$ cat config.mk
export PLATFORM = asap7
export DESIGN_NAME = tdc_conv_sched
export DESIGN_NICKNAME = d
export VERILOG_FILES = /design/src/rtl/tdc_sched_pkg.sv /design/src/rtl/tdc_conv_sched_rr_arbiter.sv /design/src/rtl/tdc_conv_sched.sv
export SDC_FILE = /design/constraint.sdc
export NUM_CORES = 1
export LEC_CHECK = 0
export BUFFER_PORTS_ARGS = -buffer_cell BUFx2_ASAP7_75t_R
export CORE_ASPECT_RATIO = 0.7
export CORE_MARGIN = 3
export CORE_UTILIZATION = 53
export CORNER = TC
export CTS_BUF_LIST = BUFx4_ASAP7_75t_R
export DETAILED_ROUTE_END_ITERATION = 10
export PLACE_DENSITY = 0.8
export SYNTH_ARGS = -nofsm -noshare
export SYNTH_HDL_FRONTEND = slang
export SYNTH_HIERARCHICAL = 1
export SYNTH_MINIMUM_KEEP_SIZE = 0
export SYNTH_SLANG_ARGS = --single-unit
$ cat constraint.sdc
# times in ps, capacitances in fF
create_clock -name clk -period 960 [get_ports clk]
set_clock_uncertainty 20 [all_clocks]
set_input_delay 96 -clock clk [delete_from_list [all_inputs] [get_ports clk]]
set_output_delay 96 -clock clk [all_outputs]
set_load 0.5 [all_outputs]
$ cat src/rtl/tdc_sched_pkg.sv
// Shared widths and bundle types for the TDC conversion scheduler.
// Slots hold {int, frac}; the tag pipe carries {v, ch}.
package tdc_sched_pkg;

    localparam int INT_W  = 10;
    localparam int FRAC_W = 7;
    localparam int RES_W  = 37;
    localparam int CH_W   = 4;

    typedef struct packed {
        logic [INT_W-1:0]  ival;
        logic [FRAC_W-1:0] frac;
    } meas_t;

    typedef struct packed {
        logic            v;
        logic [CH_W-1:0] ch;
    } tag_t;

endpackage

$ cat src/rtl/tdc_conv_sched_rr_arbiter.sv
// Round-robin arbiter with an internal rotating pointer.
// The search begins at the channel after the last grant.
module rr_arbiter #(
    parameter  int N  = 8,
    localparam int IW = (N > 1) ? $clog2(N) : 1
) (
    input  logic          clk,
    input  logic          rst,
    input  logic [N-1:0]  req,
    input  logic          adv,
    output logic [N-1:0]  gnt,
    output logic [IW-1:0] idx
);

    logic [IW-1:0] ptr;
    logic [IW-1:0] c;
    logic          found;

    always_comb begin
        gnt   = '0;
        idx   = '0;
        found = 1'b0;
        c     = ptr;
        for (int k = 0; k < N; k++) begin
            if (!found && req[c]) begin
                found  = 1'b1;
                gnt[c] = 1'b1;
                idx    = c;
            end
            c = (c == IW'(N - 1)) ? '0 : c + 1'b1;
        end
    end

    always_ff @(posedge clk or negedge rst) begin
        if (!rst) begin
            ptr <= '0;
        end else if (adv && found) begin
            ptr <= (idx == IW'(N - 1)) ? '0 : idx + 1'b1;
        end
    end

endmodule

$ cat src/rtl/tdc_conv_sched.sv
// Shares one fixed-latency TDC converter among NCH capture channels,
// issuing one conversion per clock and tagging results by channel.
module tdc_conv_sched
    import tdc_sched_pkg::*;
#(
    parameter  int NCH = 8,
    parameter  int LAT = 6,
    localparam int CW  = $clog2(NCH)
) (
    input  logic                    clk,
    input  logic                    rst,
    input  logic [NCH-1:0]          ch_valid,
    input  logic [NCH*INT_W-1:0]    ch_int,
    input  logic [NCH*FRAC_W-1:0]   ch_frac,
    output logic                    mlt_start,
    output logic [INT_W-1:0]        mlt_int,
    output logic [FRAC_W-1:0]       mlt_frac,
    input  logic [RES_W-1:0]        mlt_result,
    input  logic                    mlt_dval,
    output logic                    res_valid,
    output logic [CW-1:0]           res_ch,
    output logic [RES_W-1:0]        res_data,
    output logic [15:0]             drop_cnt,
    output logic [NCH-1:0]          ovr_flag,
    output logic                    tag_err,
    input  logic                    clr
);

    meas_t          slot [NCH];
    logic [NCH-1:0] pend;
    logic [NCH-1:0] gnt;
    logic [NCH-1:0] drop;
    logic [CW-1:0]  gidx;
    logic [CW-1:0]  issue_ch;
    logic           any_req;
    tag_t           tags [LAT];
    tag_t           last;
    logic           hit;
    logic           mismatch;
    logic [4:0]     ndrop;
    logic [16:0]    drop_sum;

    assign any_req = |pend;

    rr_arbiter #(
        .N (NCH)
    ) u_arb (
        .clk (clk),
        .rst (rst),
        .req (pend),
        .adv (any_req),
        .gnt (gnt),
        .idx (gidx)
    );

    // A granted channel may reload in the same cycle without dropping.
    assign drop = ch_valid & pend & ~gnt;

    always_ff @(posedge clk or negedge rst) begin
        if (!rst) begin
            pend <= '0;
            for (int i = 0; i < NCH; i++) begin
                slot[i] <= '0;
            end
        end else begin
            pend <= ch_valid | (pend & ~gnt);
            for (int i = 0; i < NCH; i++) begin
                if (ch_valid[i]) begin
                    slot[i].ival <= ch_int[i*INT_W +: INT_W];
                    slot[i].frac <= ch_frac[i*FRAC_W +: FRAC_W];
                end
            end
        end
    end

    always_ff @(posedge clk or negedge rst) begin
        if (!rst) begin
            mlt_start <= 1'b0;
            mlt_int   <= '0;
            mlt_frac  <= '0;
            issue_ch  <= '0;
        end else begin
            mlt_start <= any_req;
            if (any_req) begin
                mlt_int  <= slot[gidx].ival;
                mlt_frac <= slot[gidx].frac;
                issue_ch <= gidx;
            end
        end
    end

    // Tag stage k lines up with the converter's stage k.
    always_ff @(posedge clk or negedge rst) begin
        if (!rst) begin
            for (int k = 0; k < LAT; k++) begin
                tags[k] <= '0;
            end
        end else begin
            tags[0].v  <= mlt_start;
            tags[0].ch <= CH_W'(issue_ch);
            for (int k = 1; k < LAT; k++) begin
                tags[k] <= tags[k-1];
            end
        end
    end

    assign last     = tags[LAT-1];
    assign hit      = mlt_dval & last.v;
    assign mismatch = mlt_dval ^ last.v;

    always_ff @(posedge clk or negedge rst) begin
        if (!rst) begin
            res_valid <= 1'b0;
            res_ch    <= '0;
            res_data  <= '0;
        end else begin
            res_valid <= hit;
            if (hit) begin
                res_ch   <= last.ch[CW-1:0];
                res_data <= mlt_result;
            end
        end
    end

    always_comb begin
        ndrop = '0;
        for (int i = 0; i < NCH; i++) begin
            ndrop = ndrop + 5'(drop[i]);
        end
        drop_sum = {1'b0, clr ? 16'h0 : drop_cnt} + 17'(ndrop);
    end

    // Clear wins over history but not over events of the same cycle.
    always_ff @(posedge clk or negedge rst) begin
        if (!rst) begin
            drop_cnt <= '0;
            ovr_flag <= '0;
            tag_err  <= 1'b0;
        end else begin
            drop_cnt <= drop_sum[16] ? 16'hFFFF : drop_sum[15:0];
            ovr_flag <= (clr ? '0 : ovr_flag) | drop;
            tag_err  <= (clr ? 1'b0 : tag_err) | mismatch;
        end
    end

endmodule
==> flow_summary_export.csv, run 1 <==
group,metric,value,unit
pwr,internal-power,1.10,mW
pwr,clkPwrFrac,0.128,
min_path,worstHoldEndpoint,"pend[5]$_DFF_PN0_",
sta,slew-limit-headroom,0.248,
detailed_routing,viasPerCell,6.95,
grt,grt_pass1_wl,8280,µm
logic_synthesis,synth_cells,1423,
min_path,whs_path_depth,3,
clock_tree,cts_sinks,258,
die,die_w,29.2,µm
detailed_routing,wl,5590,µm
logic_synthesis,synth_warnings,33,
logic_synthesis,async_flop_share,1.00,
grt,grtUsageTotal,0.0991,
finish,area_growth,28.0,%
setup_path,endpoint_kind,"flip-flop",
finish,num-nets-final,2353,
min_path,hold_path_class,"in -> reg",
die,die_area,649,µm²
pwr,p_sw_frac,0.411,
setup_path,startpoint_type,"flip-flop",
flow_run,max_cap_viol_count,0,
sta,fin_tns_setup,0,ps
clock_tree,cts_buffer_depth,3,
grt,use_m4,0.0572,
placement,hpwlAfterDp,4090,µm
die,start_util,0.541,
sta,finalSetupViolCount,0,
finish,final_cell_mix,"BUFx2, DFFASRHQNx1, TIEHIx1",
sta,period_needed,942,ps
logic_synthesis,ys_seq_elements,258,
detailed_routing,drtIter0Drc,514,
outcome,status,"finished clean",
setup_path,regToRegSetupSlack,18,ps
grt,grt_pass1_vias,14700,
sta,hold_viol,0,
pwr,ir_worst_vdd,0.00446,V
min_path,hp-start,"ch_valid[5]",
clock_tree,clk_pin_slew,17,ps
grt,m3_usage,0.179,
detailed_routing,drc_errors,0,
logic_synthesis,syn_area,200,µm²
sta,timing.fmax,1060,MHz
setup_path,r2r-start,"u_arb/ptr[1]$_DFFE_PN0P_",
setup_path,regToRegEndpoint,"drop_cnt[12]$_DFF_PN0_",
grt,busiest_layer,"M2",
placement,port_buffers,268,
logic_synthesis,ys.flop_type,"DFFASRHQNx1",
finish,final_common_cell,"BUFx2",
clock_tree,cts_buffers,44,
setup_path,critPathRequiredTime,1029,ps
setup_path,cp_data_arrival_time,1010,ps
placement,gp_congestion,0.613,
logic_synthesis,synth.distinct_cells,51,
setup_path,cp_max_fo,30,
detailed_routing,routedWlPerCell,2.42,µm
pwr,seq_power_share,0.210,
detailed_routing,vias,16100,
clock_tree,clock_latency,98,ps
detailed_routing,firstDrtPassIters,4,
clock_tree,cts_root_buf,"BUFx4",
sta,timing_worst_slew_pin_value,240,ps
sta,slew_violations,0,
grt,m2_usage,0.212,
clock_tree,cts_tree,"built",
setup_path,ff2ff_path_depth,26,
die,core,369,µm²
die,rows,59,
grt,grt_max_degree,144,
pwr,p_sw,0.767,mW
grt,grt_overflow,0,
finish,diodes,0,
pwr,cellPowerDensity,7300,nW/µm²
detailed_routing,ant_nets,0,
finish,drive_gt1_frac,0.376,
die,io_pins,269,
logic_synthesis,syn_area_per_cell,0.140,µm²
sta,min_period_over_period,0.981,
setup_path,critPathKind,"reg -> reg",
clock_tree,cts-htree-levels,2,
logic_synthesis,ys_seq_area_frac,0.490,
pwr,power_frac_comb,0.662,
pwr,power_leakage,173,nW
sta,hold_slack,9.30,ps
sta,rsz0062_at_grt,"yes",
die,die_h,22.2,µm
-- power groups by stage --
stage	clock (mW)	combinational, mW	sequential, mW
floorplan	0	0.954	0.396
detailed placement	0	1.20	0.399
CTS	0.239	1.21	0.392
global route	0.252	1.29	0.395
finish	0.238	1.24	0.392
global placement	0	1.18	0.397
-- synth_stat cells (4+ instances only) --
library cell / instances / area, µm²
BUFx6f: 5 / 0.729
AND3x1: 28 / 2.45
OR2x2: 40 / 3.50
XNOR2x1: 4 / 0.700
BUFx2: 80 / 5.83
AOI21x1: 5 / 0.583
OA21x2: 33 / 3.37
OA211x2: 70 / 8.16
OR4x1: 6 / 0.612
OR3x1: 38 / 3.32
AND2x2: 32 / 2.80
NOR2x1: 194 / 17.0
DFFASRHQNx1: 258 / 97.8
FAx1: 5 / 1.02
AO21x1: 238 / 20.8
AOI22x1: 4 / 0.583
NAND2x1: 81 / 7.09
OR5x1: 4 / 0.467
AO32x1: 10 / 1.17
AO22x1: 8 / 1.05
OAI21x1: 21 / 2.45
INVx1: 191 / 8.35
XNOR2x2: 14 / 2.25
AND4x1: 6 / 0.612
-- logic make-up (layout without fill, tap and decap cells) --
logic type,count (synthesis),count (layout),synth area share
AO/OA/AOI/OAI,408,408,0.208
XOR/XNOR,20,20,0.0164
adder cells (fa/ha/maj),7,7,0.00650
buffers and inverters,283,798,0.0781
flip-flops,258,258,0.490
other,2,258,0.000438
AND/OR/NAND/NOR,445,445,0.201
-- state kept, by name, summed over array words and instances (netlist names) --
signal,cells
res_data,37
u_arb/ptr,3
tags,20
pend,8
slot,136
res_valid,1
mlt_start,1
last,4
issue_ch,3
res_ch,3
drop_cnt,16
mlt_int,10
mlt_frac,7
tag_err,1
ovr_flag,8
-- routing by layer --
layer  part of all wire  vias up  wire, µm
M7                    0        -         0
M6                    0        0         0
M5                0.070        2       390
M4                 0.17      258       976
M3                 0.43     1387      2430
M2                 0.32     8544      1790
M1                    -     5884         -
-- critical path, stage by stage, from the launching register on --
cell and delay [ps]:
DFFASRHQNx1 61, BUFx10 36, NAND2x1 23, OA211x2 34
OR3x1 20, OA211x2 42, BUFx3 27, AND5x1 38
AO21x2 24, NOR3x2 15, AOI21x1 21, AND3x1 29
NOR2x1 14, AND2x2 25, FAx1 59, BUFx3 26
FAx1 63, FAx1 77, INVx1 20, FAx1 29
FAx1 36, INVx1 13, OR5x1 38, OA21x2 34
OR4x1 44, OR3x1 33, AND2x4 19
-- worst max-delay path by stage --
stage,from,end,slack (ps),cells past startpoint
after floorplan,u_arb/ptr[1]$_DFFE_PN0P_,drop_cnt[12]$_DFF_PN0_,-42,25
after global placement,u_arb/ptr[1]$_DFFE_PN0P_,drop_cnt[9]$_DFF_PN0_,-14,26
after detailed placement,u_arb/ptr[1]$_DFFE_PN0P_,drop_cnt[13]$_DFF_PN0_,-37,26
after CTS,u_arb/ptr[0]$_DFFE_PN0P_,drop_cnt[13]$_DFF_PN0_,17,26
after global routing,u_arb/ptr[1]$_DFFE_PN0P_,drop_cnt[14]$_DFF_PN0_,-14,25
final,u_arb/ptr[1]$_DFFE_PN0P_,drop_cnt[12]$_DFF_PN0_,18,26
-- timing repair --
action	4_1_cts	5_1_grt
cloned	0	0
setup buffers	2	3
gates resized for setup	0	3
hold buffers	173	1
pin swaps	3	7
endpoints found under the setup margin	16	12
endpoints found under the hold margin	181	1
-- metrics by stage --
stage / instance area, µm² / worst slack (ps) / std cells / utilization / power, mW
2_1_floorplan: 211 / -41.7 / 1679 / - / 1.35
3_3_place_gp: 234 / -13.5 / 2055 / 0.635 / 1.58
3_5_place_dp: 234 / -37.0 / 2055 / 0.635 / 1.59
4_1_cts: 255 / 16.6 / 2307 / 0.690 / 1.84
5_1_grt: 255 / -13.9 / 2312 / 0.692 / 1.93
6_report: 255 / 18.4 / 2312 / 0.692 / 1.87
-- cell type report --
class | instances | area (µm²)
fillers | 1888 | 114
clock inverters | 13 | 0.773
tie cells | 258 | 11.3
clock buffers | 64 | 6.53
inverters | 193 | 8.54
repair buffers | 528 | 40.7
multi-input cells | 880 | 86.4
well taps | 118 | 3.44
flip-flops and latches | 258 | 97.8
Power figures use the tool's default switching activity.
==> run 2: changes to the inputs <==
--- a/config.mk
+++ b/config.mk
@@ -6,7 +6,8 @@
 export NUM_CORES = 1
 export LEC_CHECK = 0
 export BUFFER_PORTS_ARGS = -buffer_cell BUFx2_ASAP7_75t_R
-export CORE_ASPECT_RATIO = 0.7
+export CAP_MARGIN = 25
+export CORE_ASPECT_RATIO = 1.1
 export CORE_MARGIN = 3
 export CORE_UTILIZATION = 53
 export CORNER = TC
==> run 2 against run 1 <==
Effect of this change: sequential cell count stayed put; first-iteration DRC count is 3.9% lower; non-clock buffer count is 7 higher; fmax hardly changed; clock-buffer cell count is 3 lower; register-to-register slack hardly changed; worst hold slack worse by 0.39 ps; critical path depth is 1 lower; worst setup slack worse by 0.19 ps; sequential share of layout area is 0.23 points lower; clock power is 2% lower; critical endpoint unchanged; largest cell class unchanged.
==> flow_summary_export.csv, run 2 (synthesis gave the netlist of run 1 again) <==
group,metric,value,unit
grt,grtUsageTotal,0.0986,
detailed_routing,ant_nets,0,
finish,final_common_cell,"BUFx2",
outcome,status,"finished clean",
clock_tree,cts_buffers,46,
setup_path,regToRegSetupSlack,18,ps
setup_path,cp_data_arrival_time,1013,ps
min_path,hp-start,"ch_int[12]",
sta,fin_tns_setup,0,ps
detailed_routing,routedWlPerCell,2.33,µm
die,core,369,µm²
detailed_routing,wl_m2,1630,µm
die,start_util,0.541,
detailed_routing,drc_errors,0,
detailed_routing,vias,15900,
placement,port_buffers,268,
finish,area_growth,28.8,%
sta,hold_slack,8.91,ps
grt,grt_pass1_wl,8150,µm
sta,timing_worst_slew_pin_value,279,ps
sta,period_needed,942,ps
grt,grt_max_degree,159,
clock_tree,cts-htree-levels,2,
setup_path,r2r-start,"u_arb/ptr[1]$_DFFE_PN0P_",
setup_path,cp-startpoint,"u_arb/ptr[1]$_DFFE_PN0P_",
die,rows,74,
setup_path,critPathKind,"reg -> reg",
detailed_routing,wl,5460,µm
sta,rsz0062_at_grt,"yes",
clock_tree,clock_latency,102,ps
finish,num-nets-final,2362,
pwr,ir_worst_vdd,0.00543,V
pwr,p_total,1.86,mW
finish,top_regs,"slot (136), res_data (37), tags (20)",
sta,timing.fmax,1060,MHz
finish,drive_gt1_frac,0.378,
finish,final_cell_mix,"BUFx2, DFFASRHQNx1, TIEHIx1",
detailed_routing,route.m4.wl,844,µm
clock_tree,clk_pin_slew,19,ps
sta,min_period_over_period,0.981,
die,die_h,26.4,µm
die,die_w,24.5,µm
setup_path,cp_max_fo,17,
pwr,power_leakage,174,nW
die,die_area,646,µm²
clock_tree,cts_root_buf,"BUFx4",
detailed_routing,viasPerCell,6.80,
sta,slew-limit-headroom,0.128,
sta,finalSetupViolCount,0,
detailed_routing,firstDrtPassIters,4,
detailed_routing,drtIter0Drc,494,
grt,grt_overflow,0,
sta,hold_viol,0,
clock_tree,cts_sinks,258,
clock_tree,cts_tree,"built",
flow_run,max_cap_viol_count,0,
grt,grt_pass1_vias,14900,
detailed_routing,wl_m3,2620,µm
clock_tree,cts_buffer_depth,3,
setup_path,critPathRequiredTime,1031,ps
finish,largest_reg_flops,136,
finish,diodes,0,
setup_path,endpoint_kind,"flip-flop",
setup_path,startpoint_type,"flip-flop",
sta,slew_violations,0,
min_path,hold_path_class,"in -> reg",
placement,gp_congestion,0.645,
pwr,cellPowerDensity,7230,nW/µm²
placement,hpwlAfterDp,4010,µm
finish,top_register,"slot",
die,io_pins,269,
[run 2: changes by cell type in the layout (fill, tap and decap cells not counted), sizes merged]
cell	before	now
BUF	592	596
INV	206	207
[run 2: cell type report]
| cell class | instances | area, µm² |
|---|---|---|
| Fill cell | 1797 | 112 |
| Clock buffer | 61 | 6.23 |
| Clock inverter | 14 | 0.919 |
| Sequential cell | 258 | 97.8 |
| Tie cell | 258 | 11.3 |
| Multi-Input combinational cell | 880 | 86.4 |
| Timing Repair Buffer | 535 | 41.5 |
| Tap cell | 148 | 4.32 |
| Inverter | 193 | 8.53 |
[run 2: repair_timing]
item                                    4_1_cts  5_1_grt
pin swaps                                     3        6
endpoints found under the setup margin       16       12
setup buffers                                 3        3
cloned                                        0        1
endpoints found under the hold margin       211        7
hold buffers                                174        3
resized for setup                             0        1
[run 2: per-stage QoR]
stage               instance area (µm²)  setup slack [ps]  instances  utilization
floorplan                           211             -41.7       1679            -
global placement                    235             -12.5       2086        0.638
detailed placement                  236             -39.2       2087        0.639
CTS                                 256              18.7       2339        0.694
global route                        257             -9.87       2347        0.696
finish                              257              18.2       2347        0.696
[run 2: final timing paths]
path,to,cells past startpoint
max in group asynchronous,slot[100]$_DFFE_PN0P_,5
hold reg to reg,tags[17]$_DFF_PN0_,1
setup / recovery,drop_cnt[12]$_DFF_PN0_,25
setup reg to reg,drop_cnt[12]$_DFF_PN0_,25
min in group asynchronous,drop_cnt[13]$_DFF_PN0_,3
hold / removal,slot[111]$_DFFE_PN0P_,3
[run 2: report_power, final]
group	switching [mW]	internal, mW	leakage [nW]
Sequential	0.0336	0.358	45.3
Combinational	0.610	0.623	120
Clock	0.117	0.117	8.18
[run 2: critical path, cell delays in order (launching register included)]
cell	delay [ps]
DFFASRHQNx1	70
BUFx10	37
NOR2x2	16
XNOR2x2	39
OR3x2	36
OA211x2	49
BUFx3	29
NAND2x1	16
AOI21x1	20
AO222x2	48
AO21x1	27
NOR2x1	14
AND2x2	26
FAx1	52
BUFx3	25
FAx1	61
FAx1	72
INVx1	19
FAx1	30
FAx1	38
INVx1	15
OR5x1	38
OA21x2	34
OR4x1	44
OR3x1	34
AND2x4	20
[run 2: routing by layer]
| layer | share of wire | global-route usage |
|---|---|---|
| M5 | 0.067 | 0.0421 |
| M4 | 0.15 | 0.0499 |
| M2 | 0.30 | 0.194 |
| M7 | 0.0013 | 0.00120 |
| M3 | 0.48 | 0.197 |
| M6 | 0.00018 | 0.000189 |
